**config.mk**
```make
export PLATFORM = ihp-sg13g2
export DESIGN_NAME = ex_muldiv_flat
export DESIGN_NICKNAME = d
export VERILOG_FILES = /design/src/rtl/muldiv_pkg.sv /design/src/rtl/ex_muldiv_if.sv /design/src/rtl/muldiv_dp.sv /design/src/rtl/ex_muldiv.sv /design/src/flat_wrapper.sv
export SDC_FILE = /design/constraint.sdc
export NUM_CORES = 1
export LEC_CHECK = 0
export ABC_AREA = 1
export BUFFER_PORTS_ARGS = -buffer_cell sg13g2_buf_1
export CORE_MARGIN = 20
export CORE_UTILIZATION = 54
export CTS_BUF_LIST = sg13g2_buf_2
export DETAILED_ROUTE_END_ITERATION = 10
export PLACE_DENSITY_LB_ADDON = 0.3
export SLEW_MARGIN = 20
export SYNTH_ARGS = -nofsm -noshare
export SYNTH_HDL_FRONTEND = slang
export SYNTH_SLANG_ARGS = --single-unit
```
**constraint.sdc**
```tcl
create_clock -name clk -period 2.31 [get_ports clk]
set_clock_uncertainty 0.15 [all_clocks]
set_input_delay 0.462 -clock clk [delete_from_list [all_inputs] [get_ports clk]]
set_output_delay 0.462 -clock clk [all_outputs]
set_load 0.03 [all_outputs]
```
**src/rtl/muldiv_pkg.sv**
```systemverilog
// muldiv_pkg: shared types and sizing for the iterative multiply/divide unit
package muldiv_pkg;
  localparam int MD_WIDTH = 32;
  localparam int MD_ITER = 32;
  typedef enum logic [1:0] {MUL, MULHU, DIVU, REMU} muldiv_op_t;
  typedef enum logic [1:0] {IDLE, RUN, DONE} muldiv_state_t;
endpackage

```
**src/rtl/ex_muldiv_if.sv**
```systemverilog
// ex_muldiv_if: issue/result handshake between the execute stage and the multiply/divide unit
interface ex_muldiv_if;
  import muldiv_pkg::*;
  logic start;
  muldiv_op_t op;
  logic [MD_WIDTH-1:0] opA;
  logic [MD_WIDTH-1:0] opB;
  logic [3:0] DestR_in;
  logic flush;
  logic [MD_WIDTH-1:0] result;
  logic [3:0] DestR_out;
  logic done;
  logic busy;
  logic stall;
  logic dz;
  modport master(output start, op, opA, opB, DestR_in, flush,
                 input result, DestR_out, done, busy, stall, dz);
  modport slave(input start, op, opA, opB, DestR_in, flush,
                output result, DestR_out, done, busy, stall, dz);
endinterface

```
**src/rtl/muldiv_dp.sv**
```systemverilog
// muldiv_dp: radix-2 shift-add multiplier and restoring divider sharing one 64-bit register
// The divider half is present only when MULDIV_DIV_EN is defined.
module muldiv_dp
  import muldiv_pkg::*;
(
  input  logic                    clk,
  input  logic                    rst,
  input  logic                    load,
  input  logic                    step,
`ifdef MULDIV_DIV_EN
  input  logic                    div,
`endif
  input  logic [MD_WIDTH-1:0]     a,
  input  logic [MD_WIDTH-1:0]     b,
  output logic [2*MD_WIDTH-1:0]   nxt
);
  logic [2*MD_WIDTH-1:0] p;
  logic [MD_WIDTH-1:0] bq;
  logic [MD_WIDTH:0] add;
`ifdef MULDIV_DIV_EN
  logic [MD_WIDTH:0] sh;
  logic ge;
`endif
  always_comb begin
    add = {1'b0, p[2*MD_WIDTH-1:MD_WIDTH]} + (p[0] ? {1'b0, bq} : '0);
`ifdef MULDIV_DIV_EN
    sh = {p[2*MD_WIDTH-1:MD_WIDTH], p[MD_WIDTH-1]};
    ge = sh >= {1'b0, bq};
    nxt = !div ? {add, p[MD_WIDTH-1:1]} :
          ge   ? {MD_WIDTH'(sh - {1'b0, bq}), p[MD_WIDTH-2:0], 1'b1} :
                 {sh[MD_WIDTH-1:0], p[MD_WIDTH-2:0], 1'b0};
`else
    nxt = {add, p[MD_WIDTH-1:1]};
`endif
  end
  // High half is the partial product / partial remainder, low half the multiplier / quotient
  always_ff @(posedge clk) begin
    if (rst) begin
      p <= '0;
      bq <= '0;
    end else if (load) begin
      p <= {{MD_WIDTH{1'b0}}, a};
      bq <= b;
    end else if (step) begin
      p <= nxt;
    end
  end
endmodule

```
**src/rtl/ex_muldiv.sv**
```systemverilog
// ex_muldiv: 32-cycle unsigned MUL/MULHU/DIVU/REMU unit with IDLE/RUN/DONE control
// Define MULDIV_DIV_EN to build the divider; otherwise divide ops finish at once with dz set.
module ex_muldiv
  import muldiv_pkg::*;
(
  input logic clk,
  input logic rst,
  ex_muldiv_if.slave bus
);
  muldiv_state_t state, state_n;
  muldiv_op_t op_q;
  logic [3:0] tag_q;
  logic [4:0] cnt;
  logic accept, zdiv, last;
  logic [MD_WIDTH-1:0] zres;
  logic [2*MD_WIDTH-1:0] nxt;
  muldiv_dp u_dp (
    .clk(clk),
    .rst(rst),
    .load(accept),
    .step(state == RUN && !bus.flush),
`ifdef MULDIV_DIV_EN
    .div(op_q inside {DIVU, REMU}),
`endif
    .a(bus.opA),
    .b(bus.opB),
    .nxt(nxt)
  );
  always_comb begin
    accept = state == IDLE && bus.start && !bus.flush;
`ifdef MULDIV_DIV_EN
    zdiv = bus.op inside {DIVU, REMU} && bus.opB == '0;
    zres = bus.op == REMU ? bus.opA : {MD_WIDTH{1'b1}};
`else
    zdiv = bus.op inside {DIVU, REMU};
    zres = '0;
`endif
    last = state == RUN && !bus.flush && cnt == 5'(MD_ITER - 1);
    state_n = state == IDLE ? (accept ? (zdiv ? DONE : RUN) : IDLE) :
              state == RUN  ? (bus.flush ? IDLE : last ? DONE : RUN) : IDLE;
    bus.done = state == DONE && !bus.flush;
    bus.busy = state != IDLE;
    bus.stall = !rst && (accept || state == RUN);
  end
  always_ff @(posedge clk) begin
    if (rst) state <= IDLE;
    else state <= state_n;
  end
  // Visible outputs only change on entry to DONE, so a flush keeps the last result
  always_ff @(posedge clk) begin
    if (rst) begin
      op_q <= MUL;
      tag_q <= '0;
      cnt <= '0;
      bus.result <= '0;
      bus.DestR_out <= '0;
      bus.dz <= 1'b0;
    end else begin
      if (accept) begin
        op_q <= bus.op;
        tag_q <= bus.DestR_in;
        cnt <= '0;
      end
      if (state == RUN) cnt <= cnt + 5'd1;
      if (accept && zdiv) begin
        bus.result <= zres;
        bus.DestR_out <= bus.DestR_in;
        bus.dz <= 1'b1;
      end
      if (last) begin
        bus.result <= op_q inside {MULHU, REMU} ? nxt[2*MD_WIDTH-1:MD_WIDTH] : nxt[MD_WIDTH-1:0];
        bus.DestR_out <= tag_q;
        bus.dz <= 1'b0;
      end
    end
  end
endmodule

```
**src/flat_wrapper.sv**
```systemverilog
// flat-port wrapper written by rule: the top's interface ports become plain ports
module ex_muldiv_flat import muldiv_pkg::*;
  (clk, rst, bus_start, bus_op, bus_opA, bus_opB, bus_DestR_in, bus_flush, bus_result, bus_DestR_out, bus_done, bus_busy, bus_stall, bus_dz);
  ex_muldiv_if bus_i ();
  input logic clk;
  input logic rst;
  input wire logic [$bits(bus_i.start)-1:0] bus_start;
  input wire logic [$bits(bus_i.op)-1:0] bus_op;
  input wire logic [$bits(bus_i.opA)-1:0] bus_opA;
  input wire logic [$bits(bus_i.opB)-1:0] bus_opB;
  input wire logic [$bits(bus_i.DestR_in)-1:0] bus_DestR_in;
  input wire logic [$bits(bus_i.flush)-1:0] bus_flush;
  output wire logic [$bits(bus_i.result)-1:0] bus_result;
  output wire logic [$bits(bus_i.DestR_out)-1:0] bus_DestR_out;
  output wire logic [$bits(bus_i.done)-1:0] bus_done;
  output wire logic [$bits(bus_i.busy)-1:0] bus_busy;
  output wire logic [$bits(bus_i.stall)-1:0] bus_stall;
  output wire logic [$bits(bus_i.dz)-1:0] bus_dz;
  assign bus_i.start = bus_start;
  assign bus_i.op = bus_op;
  assign bus_i.opA = bus_opA;
  assign bus_i.opB = bus_opB;
  assign bus_i.DestR_in = bus_DestR_in;
  assign bus_i.flush = bus_flush;
  assign bus_result = bus_i.result;
  assign bus_DestR_out = bus_i.DestR_out;
  assign bus_done = bus_i.done;
  assign bus_busy = bus_i.busy;
  assign bus_stall = bus_i.stall;
  assign bus_dz = bus_i.dz;
  ex_muldiv u_core (.clk(clk), .rst(rst), .bus(bus_i));
endmodule
```
# [Word level (Yosys, flattened, before mapping)]
# Index checks and enable logic that the tools add are counted.
# Widths: inputs -> output; s select.
[totals] ff_bits=146 latchBits=0 mem_bits_rw=0 mem_bits_ro=0 in_bits=74 mem_count=0
[op_classes] n_addsub=2 mul=0 div_mod_pow=0 n_lt_le_gt_ge=0 eq_ne=7 n_shift=0 muxes=16 n_bitwise=0 n_reduce_logical=19
[ops] cell="$mux 32" n=6
[ops] cell="$add 32x32->33" n=1
[ops] cell="$mux 2" n=6
[ops] cell="$reduce_bool 2->1" n=6
[ops] cell="$mux 5" n=2
[ops] cell="$eq 2x2->1 const B" n=4
[ops] cell="$mux 4" n=2
[ops] cell="$logic_and 1x1->1" n=7
[ops] cell="$add 5x1->5 const B" n=1
[ops] cell="$eq 5x5->1 const B" n=1
[ops] cell="$eq 2x1->1 const B" n=2
[ops] cell="$reduce_or 2->1" n=2
[ops] cell="$logic_not 1->1" n=2
[ops] cell="$logic_not 2->1" n=1
[ops] cell="$logic_or 1x1->1" n=1

# [Depth between registers and ports, before layout]
# Gate-level depths: netlist of the first run.
[depth] ltp_word=7 mapped_depth=37 mapped_depth_nobuf=36

# [By module]
# A second synthesis of the first run with hierarchy kept.
[hier_totals] cells_unflattened=1094 hier_area_um2=15583.2
[by_module_without_submodules] module="muldiv_dp" n_inst=1 cells_each=774 area_per_inst_um2=10595.5
[by_module_without_submodules] module="ex_muldiv" n_inst=1 cells_each=320 area_per_inst_um2=4987.7

# [Worst setup path before layout of the first run]
# Ideal clock, no wire load.
[synth_timing] path_type="flip-flop to flip-flop" from="reg u_core.u_dp.p[0]" to="reg u_core.bus.result[26] (netlist name)" t_arrival_ps=2262 t_required_ps=2039 path_slack_ps=-222 stages_incl_launch_ff=35 synth_period_minus_slack_ps=2532 path_cell_list="dfrbpq_1 nand3_1 o21ai_1 nand2_2 nand3_1 nand3_1 nand2_2 nand2_2 nand2_2 nand2_2 nand2_2 nand3_1 nand2_2 nand2_2 nand2_2 nand3_1 nand2_2 nand3_1 nand2_2 nand2_2 nand2_2 nand2_2 nand2_2 nand2_2 nand2_2 nand2_2 nand2_2 nand2_2 nand2_2 nand2_2 nand2_2 xnor2_1 inv_1 a21o_1 a21oi_2"
[synth_via] elab_chain_cells=4
[synth_rtl] element="from (decl)" line="muldiv_dp.sv:17" text="logic [2*MD_WIDTH-1:0] p;"
[synth_rtl] element="from (signal assigned)" line="muldiv_dp.sv:42" text="p <= {{MD_WIDTH{1'b0}}, a};"
[synth_rtl] element="from (signal assigned)" line="muldiv_dp.sv:45" text="p <= nxt;"
[synth_rtl] element="$mux 32" line="muldiv_dp.sv:25" text="add = {1'b0, p[2*MD_WIDTH-1:MD_WIDTH]} + (p[0] ? {1'b0, bq} : '0);"
[synth_rtl] element="$add 32x32->33" line="muldiv_dp.sv:25"
[synth_rtl] element="$mux 32" line="ex_muldiv.sv:71" text="bus.result <= op_q inside {MULHU, REMU} ? nxt[2*MD_WIDTH-1:MD_WIDTH] : nxt[MD_WIDTH-1:0];"
[synth_rtl] element="$mux 32" line="ex_muldiv.sv:70" text="if (last) begin"
# No other way between the ends.
# A chain may end at the register's enable or synchronous reset.

# [Worst setup path after layout of the first run]
[layout_timing] from="reg u_core.u_dp.p[0]" to="reg u_core.bus.result[13] (netlist name)"
[layout_via] elab_chain_cells=4
[layout_rtl] element="$mux 32" line="muldiv_dp.sv:25"
[layout_rtl] element="$add 32x32->33" line="muldiv_dp.sv:25"
[layout_rtl] element="$mux 32" line="ex_muldiv.sv:71"
[layout_rtl] element="$mux 32" line="ex_muldiv.sv:70"
# No other way between the ends.

==> results of run 1 <==
state kept, by name (all words and copies together) (netlist names):
name / count
u_core.u_dp.p: 64
u_core.bus.result: 32
u_core.u_dp.bq: 32
u_core.cnt: 5
u_core.bus.DestR_out: 4
u_core.tag_q: 4
u_core.state: 2
u_core.bus.dz: 1
u_core.op_q: 1
placed cells by master (no fill, tap or decap), types with 52 or more instances in the layout:
cell / n
tiehi: 145
o21ai_1: 128
a21oi_1: 152
buf_1: 370
dfrbpq_1: 144
nor2_1: 53
nand2_1: 83
nand2_2: 52
buf_2: 61
inv_1: 119
through the flow:
stage                     hold slack (ns)  TNS [ns]
after detailed placement            0.133     -6.84
after global routing             0.000255    -28.25
final                              0.0603    -18.50
after floorplan                     0.116     -2.41
after global placement              0.129     -4.34
after CTS                          0.0113     -9.29
timing repair:
item | 4_1_cts | 5_1_grt
setup endpoints to repair | 28 | 55
endpoints found under the hold margin | 0 | 16
gates resized for setup | 11 | 11
pin swaps | 3 | 6
setup buffers | 153 | 18
cloned | 0 | 0
hold buffers | 0 | 16
area by class of cell:
cell class,count,area [um^2]
clock buffer,49,445
clock inverter,15,81.6
fill,1256,7250
inverter,110,621
multi-input combinational,663,6310
sequential,145,7110
tie,145,1050
timing repair buffer,402,3120
metal layers:
| metal | vias up | track usage | part of all wire |
|---|---|---|---|
| Metal1 | 4337 | - | - |
| Metal2 | 3821 | 0.287 | 0.50 |
| Metal3 | 412 | 0.173 | 0.42 |
| Metal4 | 2 | 0.0302 | 0.086 |
| Metal5 | - | 0 | 0.00053 |
path summary, 6_finish.rpt:
check / start / endpoint / slack [ns] / cells after the start
worst min register to register: u_core.u_dp.bq[31] / u_core.u_dp.bq[31] / 0.14 / 2
worst min-delay path: bus_opB[29] / u_core.u_dp.bq[29] / 0.06 / 3
worst max register to register: u_core.u_dp.p[0] / u_core.bus.result[13] / -0.64 / 34
worst max-delay path: u_core.u_dp.p[0] / u_core.bus.result[13] / -0.64 / 34
critical path, delay by kind of cell (launching register included):
kind	cells	cell delay, ns
AND/OR/NAND/NOR	19	1.28
AO/OA/AOI/OAI	3	0.31
buffers and inverters	12	0.84
flip-flops	1	0.25
power groups by stage:
stage	clock network [uW]	registers [uW]	logic [uW]
after floorplan	0	3560	211
after global placement	0	3570	312
after detailed placement	0	3570	320
after CTS	1090	3520	325
after global routing	1220	3520	399
final	1100	3520	359
cells by family (layout without fill, tap and decap cells):
group / count (synthesis) / count (layout) / share of synthesized area
DFF: 145 / 145 / 0.488
AOI/OAI and AO/OA: 361 / 361 / 0.240
other: 1 / 145 / 0.000498
buffers and inverters: 173 / 576 / 0.0827
and+or+nand+nor: 277 / 277 / 0.164
xor gates and xnor gates: 25 / 25 / 0.0249
==> results.tsv, run 1 <==
metric	value	unit
worst-margin pin slew	0.369	ns
Layout area overhead	28.7	%
Syn Area/Cell	14.8	um^2
synth cell count leaders	a21oi_1, dfrbpq_1, o21ai_1	
register share of total power	0.706	
Vias	8572	
yosys warns	1	
insertion delay to the later sink of the worst-skew pair	0.47	ns
post-placement worst setup slack	-0.385	ns
final setup fails	44	
Critical Path RT	2.50	ns
Tapcell Cnt	0	
drt drc	0	
hpwl dp	24400	um
Fmax	0.339	GHz
Max stage delay on crit path	0.25	ns
top-area cell type share of the netlist area	0.488	
final worst setup slack	-0.638	ns
Rel. slew slack	0.853	
Switching Share	0.190	
failing checks	fanout limit, setup timing	
DIE HEIGHT	204	um
vias in the first global route	8643	
CTS tree	done	
DR WL Metal4	3100	um
CTS root buf	buf_2	
Routability Congestion	0.535	
WL Metal2	17900	um
# IOs	114	
CP Class	reg2reg	
minimum clock period	2.95	ns
final net count	1590	
Worst setup SP type	flop	
outcome	finished with violations	
placed cells	1328	
switching pwr	946	uW
initial DRC count	598	
max-fanout violation count	1	
initial antenna violation count	0	
Final Hold Fails	0	
final instance area	18700	um^2
area leader, netlist	dfrbpq_1	
Main synth FF type	dfrbpq_1	
Via-to-Cell Ratio	5.61	
Longest Clk Path Bufs	3	
final total power	4980	uW
Area contributors post-synth	dfrbpq_1, a21oi_1, o21ai_1	
peak supply drop	0.00351	V
DP Area	17000	um^2
first-pass GRT wire length	56900	um
diode count	0	
static leakage	0.537	uW
cell internal pwr	4030	uW
DRT Pass-1 Iters	5	
CP dominant cell by count	nand2_2	
non-filler instance count after layout	1529	
drt total wl	36100	um
post-synthesis register bit count	145	
slowest CP cell	dfrbpq_2	
fin crit share	1.28	
worst-path maximum fanout	8	
Comb pwr share	0.072	
Total Die Area	41700	um^2
Tot GR Track Use	0.118	
Metal3 WL post-DR	15100	um
H-tree depth	5	
Worst-path clk slew	0.06	ns
share of cells above drive strength 1	0.0955	
number of nets with antenna violations after routing	0	
HP Class	in2reg	
Synth Cell Area	14600	um^2
PortBufs	113	
Mapped Cells	982	
# clock sinks	145	
Max Transition Viols Final	0	
routed length per instance	23.6	um
Max-Cap Viols	0	
Crit path arrival time	3.13	ns
RSZ-0062 raised after global routing	yes	
count leader, synth	a21oi_1	
fin util	0.721	
CP Capture Type	flop	
Seq/Total Area, Yosys	0.488	
Core Rows	42	
global route total overflow	0	
core area	26000	um^2
pwr/cell area	266	nW/um^2
unique cell type count in the Yosys netlist	27	
clock share of power	0.222	
CTS Buf Count	49	
Initial Utilization	0.560	
die width	204	um
largest net degree at the start of global routing	17	
No activity file was read; power rests on OpenSTA's default activity.
==> run 2: changes to the inputs <==
Settings changed: CORE_MARGIN 20 to 17, SYNTH_HIERARCHICAL from default to 1.
==> run 2 against run 1 <==
Effect of this change:
- the flow still finishes with violations (fanout limit, setup timing)
- sequential power barely moved
- synthesized cell count rose by 11%
- flip-flop and latch count did not move
- critical endpoint is now u_core/bus.result[26]
- sequential share of layout area down 1.6 points
- combinational power rose by 13%
- clock power about the same
- first-iteration DRC count fell by 14%
- worst hold slack got worse by 0.0033 ns
- worst setup slack improved by 0.071 ns
- via count grew 0.23%
- critical path depth shrank 4
==> results.tsv, run 2 <==
metric	value	unit	change
outcome	finished with violations		unchanged
failing checks	fanout limit, setup timing		unchanged
Tot GR Track Use	0.114		was 0.118
max-fanout violation count	1		unchanged
final worst setup slack	-0.567	ns	was -0.638 ns
# clock sinks	145		unchanged
share of cells above drive strength 1	0.149		was 0.0955
slowest CP cell	dfrbpq_2		unchanged
initial DRC count	515		was 598
Reg2Reg Launch Point	u_core/u_dp/p[0]		was u_core.u_dp.p[0]
final setup fails	40		was 44
Synth Cell Area	15600	um^2	was 14600 um^2
commonest cells after routing, fill and taps aside	buf_1, tiehi, inv_1, dfrbpq_1, a21oi_1		was buf_1, a21oi_1, tiehi
placed cells	1430		was 1328
r2r setup slk	-0.57	ns	was -0.64 ns
yosys warns	5		was 1
Worst setup SP type	flop		unchanged
max reg flops	64		unchanged
fin util	0.695		was 0.721
Fmax	0.348	GHz	was 0.339 GHz
fin crit share	1.25		was 1.28
hpwl dp	25700	um	was 24400 um
Layout area overhead	25.6	%	was 28.7%
CTS tree	done		unchanged
CTS Buf Count	49		unchanged
CP Capture Type	flop		unchanged
vias in the first global route	8768		was 8643
Layout fillers	1414		was 1256
non-filler instance count after layout	1580		was 1529
insertion delay to the later sink of the worst-skew pair	0.46	ns	was 0.47 ns
Tapcell Cnt	0		unchanged
reg2reg end	u_core/bus.result[26]		was u_core.bus.result[13]
post-placement worst setup slack	-0.419	ns	was -0.385 ns
Final Hold Fails	0		unchanged
top-area cell type share of the netlist area	0.456		was 0.488
Hold Path Sink	u_core/u_dp/bq[11]		was u_core.u_dp.bq[29]
initial antenna violation count	0		unchanged
Worst-path clk slew	0.06	ns	about the same
static leakage	0.624	uW	was 0.537 uW
DIE HEIGHT	204	um	about the same
H-tree depth	5		unchanged
Critical Path RT	2.48	ns	was 2.50 ns
CP startpoint	u_core/u_dp/p[0]		was u_core.u_dp.p[0]
largest net degree at the start of global routing	17		unchanged
Vias	8592		was 8572
pwr/cell area	256	nW/um^2	was 266 nW/um^2
global route total overflow	0		unchanged
Hold Path Stages	3		unchanged
Seq/Total Area, Yosys	0.456		was 0.488
number of nets with antenna violations after routing	0		unchanged
Mapped Cells	1094		was 982
drt total wl	34700	um	was 36100 um
CP dominant cell by count	nand2_2		unchanged
Rel. slew slack	0.889		was 0.853
worst-path maximum fanout	6		was 8
final net count	1641		was 1590
Main synth FF type	dfrbpq_1		unchanged
Area contributors post-synth	dfrbpq_1, a21oi_1, o21ai_1		unchanged
Via-to-Cell Ratio	5.44		was 5.61
commonest non-fill, non-tap cell in the layout	buf_1		unchanged
CTS root buf	buf_2		unchanged
HP Class	in2reg		unchanged
minimum clock period	2.88	ns	was 2.95 ns
register with the most flip-flops	u_core/u_dp/p		was u_core.u_dp.p
Crit path arrival time	3.05	ns	was 3.13 ns
PortBufs	113		unchanged
die width	204	um	about the same
DRT Pass-1 Iters	4		was 5
# IOs	114		unchanged
CP Class	reg2reg		unchanged
routed length per instance	22.0	um	was 23.6 um
Routability Congestion	0.524		was 0.535
Worst Hold Launch	bus_opB[11]		was bus_opB[29]
diode count	0		unchanged
RSZ-0062 raised after global routing	yes		unchanged
Initial Utilization	0.553		was 0.560
biggest regs	u_core/u_dp/p (64), u_core/bus.result (32), u_core/u_dp/bq (32)		was u_core.u_dp.p (64), u_core.bus.result (32), u_core.u_dp.bq (32)
Core Rows	44		was 42
peak supply drop	0.00419	V	was 0.00351 V
drt drc	0		unchanged
count leader, synth	a21oi_1		unchanged
Total Die Area	41600	um^2	was 41700 um^2
core area	28200	um^2	was 26000 um^2
R2R cell count	30		was 34
Max Transition Viols Final	0		unchanged
synth cell count leaders	a21oi_1, dfrbpq_1, inv_1		was a21oi_1, dfrbpq_1, o21ai_1
Longest Clk Path Bufs	3		unchanged
area leader, netlist	dfrbpq_1		unchanged
first-pass GRT wire length	55600	um	was 56900 um
unique cell type count in the Yosys netlist	35		was 27
Syn Area/Cell	14.2	um^2	was 14.8 um^2
Max-Cap Viols	0		unchanged
Max stage delay on crit path	0.25	ns	about the same
worst-margin pin slew	0.279	ns	was 0.369 ns
post-synthesis register bit count	145		unchanged
[run 2: cell count changes after synthesis, sizes merged, moves of 14 or more]
cell / delta
o21ai: -40
and2: +22
a221oi: +18
nor2b: +27
a21o: -22
nand2b: +30
nor2: +19
inv: +26
nand2: -35
nand3: +29
a22oi: -19
a21oi: +14
buf: +34
[run 2: critical path: cells and delay by family, from the launching register on]
family	cells	cell delay [ns]
buffers and inverters	2	0.14
and+or+nand+nor	25	2.01
DFF	1	0.25
AOI/OAI and AO/OA	2	0.13
xor gates and xnor gates	1	0.09
[run 2: area by class of cell]
cell class	instances	area (um^2)	share of cell area
clock buffers	49	445	0.0227
clock inverters	15	81.6	0.00417
inverters	136	767	0.0392
multi-input cells	714	7190	0.367
flip-flops and latches	145	7110	0.363
tie cells	145	1050	0.0537
repair buffers	376	2940	0.150
[run 2: how the worst max path moves through the flow]
stage	endpoint	slack, ns	cells past startpoint
3_3_place_gp	u_core/bus.result[30]	-0.28	31
4_1_cts	u_core/bus.result[30]	-0.39	31
5_1_grt	u_core/bus.result[30]	-0.82	31
3_5_place_dp	u_core/bus.result[30]	-0.42	31
6_report	u_core/bus.result[26]	-0.57	30
2_1_floorplan	u_core/bus.result[30]	-0.22	32
[run 2: through the flow]
stage | hold WS (ns) | instance area, um^2 | TNS [ns] | power [uW]
6_report | 0.0570 | 19600 | -12.46 | 5000
5_1_grt | 0.00157 | 19600 | -21.75 | 5180
4_1_cts | 0.000625 | 19500 | -9.92 | 4980
3_5_place_dp | 0.135 | 17900 | -7.35 | 3930
3_3_place_gp | 0.134 | 17900 | -4.34 | 3920
2_1_floorplan | 0.119 | 16700 | -1.47 | 3810
[run 2: cells by family after synthesis]
group | share of synthesized area
buf+inv | 0.106
flops | 0.456
compound gates | 0.192
other cells | 0.000931
xor+xnor | 0.0251
simple gates | 0.220
[run 2: report_power, final]
part           internal [uW]  switching, uW  total [uW]
sequential              3480           33.7        3510
combinational            154            250         405
clock                    438            651        1090
[run 2: what timing repair did]
action / in CTS / in global routing
cloned: 0 / 0
setup endpoints to repair: 32 / 50
gates resized for setup: 43 / 51
setup buffers: 125 / 29
endpoints found under the hold margin: 1 / 12
hold buffers: 1 / 12
pin swaps: 27 / 29
[run 2: per-layer routing]
metal | GRT usage | routed length [um] | vias to the layer above
Metal1 | - | - | 4504
Metal2 | 0.302 | 19300 | 3799
Metal3 | 0.157 | 13400 | 289
Metal4 | 0.0158 | 2070 | 0
Metal5 | 0 | 0 | -
==> run 3: changes to the inputs <==
Settings changed: CORE_UTILIZATION 54 to 30.
==> run 3 against run 2 <==
Effect of this change:
- the run still ends with fanout limit, setup timing unresolved
- worst setup slack worse by 0.13 ns
- global-route usage down 4.3 points
- clock-buffer cell count unchanged
- first-iteration DRC count down 36%
- routed wire length increased by 5.2%
- sequential share of layout area shrank 0.15 points
- worst hold slack better by 0.0021 ns
- fmax fell by 4.4%
- combinational power is 1% lower
- core utilization decreased by 31 points
- critical path type unchanged
==> results.tsv, run 3 (same netlist as run 2, synthesis figures left out) <==
metric	value	unit	change
Layout fillers	3373		was 1414
fin util	0.387		was 0.695
CTS tree	done		unchanged
peak supply drop	0.00385	V	was 0.00419 V
final net count	1659		was 1641
R2R cell count	33		was 30
Final Hold Fails	0		unchanged
Routability Congestion	0.524		about the same
Longest Clk Path Bufs	3		unchanged
max reg flops	64		unchanged
biggest regs	u_core/u_dp/p (64), u_core/bus.result (32), u_core/u_dp/bq (32)		unchanged
CP Class	reg2reg		unchanged
CP Capture Type	flop		unchanged
Worst setup SP type	flop		unchanged
minimum clock period	3.01	ns	was 2.88 ns
Via-to-Cell Ratio	5.25		was 5.44
largest net degree at the start of global routing	17		unchanged
# clock sinks	145		unchanged
Max stage delay on crit path	0.24	ns	was 0.25 ns
Initial Utilization	0.307		was 0.553
H-tree depth	5		unchanged
max-fanout violation count	1		unchanged
Critical Path RT	2.47	ns	was 2.48 ns
pwr/cell area	255	nW/um^2	was 256 nW/um^2
Tapcell Cnt	0		unchanged
worst-path maximum fanout	5		was 6
first-pass GRT wire length	56800	um	was 55600 um
r2r setup slk	-0.70	ns	was -0.57 ns
CTS Buf Count	49		unchanged
Hold Path Sink	u_core/u_dp/bq[11]		unchanged
final setup fails	46		was 40
Max Transition Viols Final	0		unchanged
reg2reg end	u_core/bus.result[3]		was u_core/bus.result[26]
area of the multi-input gates	7150	um^2	was 7190 um^2
number of nets with antenna violations after routing	0		unchanged
insertion delay to the later sink of the worst-skew pair	0.45	ns	was 0.46 ns
DIE HEIGHT	262	um	was 204 um
Fmax	0.332	GHz	was 0.348 GHz
share of cells above drive strength 1	0.140		was 0.149
initial DRC count	330		was 515
final total power	5010	uW	was 5000 uW
fin crit share	1.30		was 1.25
non-filler instance count after layout	1598		was 1580
Hold Path Stages	3		unchanged
Rel. slew slack	0.856		was 0.889
Worst-path clk slew	0.07	ns	was 0.06 ns
Vias	8391		was 8592
CTS root buf	buf_2		unchanged
commonest cells after routing, fill and taps aside	buf_1, tiehi, dfrbpq_1		was buf_1, tiehi, inv_1, dfrbpq_1, a21oi_1
drt total wl	36600	um	was 34700 um
register area	7110	um^2	unchanged
initial antenna violation count	0		unchanged
vias in the first global route	8686		was 8768
core area	50700	um^2	was 28200 um^2
Total Die Area	68600	um^2	was 41600 um^2
outcome	finished with violations		unchanged
Max-Cap Viols	0		unchanged
Tot GR Track Use	0.0703		was 0.114
CP startpoint	u_core/u_dp/p[0]		unchanged
static leakage	1.99	uW	was 0.624 uW
failing checks	fanout limit, setup timing		unchanged
placed cells	1434		was 1430
HP Class	in2reg		unchanged
Reg2Reg Launch Point	u_core/u_dp/p[0]		unchanged
register with the most flip-flops	u_core/u_dp/p		unchanged
DRT Pass-1 Iters	4		unchanged
RSZ-0062 raised after global routing	yes		unchanged
worst-margin pin slew	0.360	ns	was 0.279 ns
commonest non-fill, non-tap cell in the layout	buf_1		unchanged
CP dominant cell by count	buf_1		was nand2_2
Worst Hold Launch	bus_opB[11]		unchanged
global route total overflow	0		unchanged
# IOs	114		unchanged
hpwl dp	28200	um	was 25700 um
die width	262	um	was 204 um
Crit path arrival time	3.17	ns	was 3.05 ns
final worst setup slack	-0.700	ns	was -0.567 ns
Layout area overhead	26.2	%	was 25.6%
drt drc	0		unchanged
PortBufs	113		unchanged
diode count	0		unchanged
Core Rows	59		was 44
slowest CP cell	dfrbpq_2		unchanged
routed length per instance	22.9	um	was 22.0 um
run 3: cell count changes in the layout (fill, tap and decap cells not counted), sizes merged:
| cell | change |
|---|---|
| buf | +24 |
| dlygate4sd3 | -6 |
run 3: repair_timing:
action	CTS	global route
setup endpoints to repair	31	51
resized for setup	33	50
setup buffers	114	44
pin swaps	25	25
endpoints found under the hold margin	0	7
hold buffers	0	7
run 3: routing by layer:
metal | GRT usage | wire length, um | up-vias
Metal1 | - | - | 4531
Metal2 | 0.177 | 20200 | 3749
Metal3 | 0.111 | 15700 | 111
Metal4 | 0 | 609 | 0
Metal5 | 0 | 0 | -
run 3: worst max-delay path by stage:
stage,slack [ns],cells after the start,end
after global placement,-0.37,30,u_core/bus.result[24]
final,-0.70,33,u_core/bus.result[3]
after detailed placement,-0.44,32,u_core/bus.result[28]
after global routing,-0.90,34,u_core/bus.result[3]
after floorplan,-0.22,32,u_core/bus.result[30]
after CTS,-0.42,30,u_core/bus.result[24]
run 3: final cells by class:
type                       instances  share of cell area
tie                              145              0.0535
multi-input combinational        714               0.364
sequential                       145               0.361
inverter                         136              0.0397
timing repair buffer             394               0.155
clock buffer                      49              0.0226
clock inverter                    15             0.00415
run 3: worst max-delay path: cells and delay by family (launching register included):
kind,cells,cell delay [ns]
flops,1,0.24
xor+xnor,1,0.15
compound gates,3,0.29
buf+inv,26,1.75
simple gates,3,0.30
run 3: stage by stage:
step / setup WS [ns] / hold WS [ns] / TNS, ns / cell area (um^2)
floorplan: -0.219 / 0.119 / -1.47 / 16700
CTS: -0.418 / 0.0140 / -11.68 / 19400
global route: -0.896 / 0.000946 / -26.27 / 19700
detailed placement: -0.445 / 0.136 / -7.26 / 17900
global placement: -0.368 / 0.131 / -5.60 / 17900
finish: -0.700 / 0.0592 / -15.00 / 19700
run 3: report_power, final:
group / internal, uW / total, uW / switching (uW)
Clock: 438 / 1100 / 663
Sequential: 3480 / 3510 / 33.7
Combinational: 150 / 400 / 249
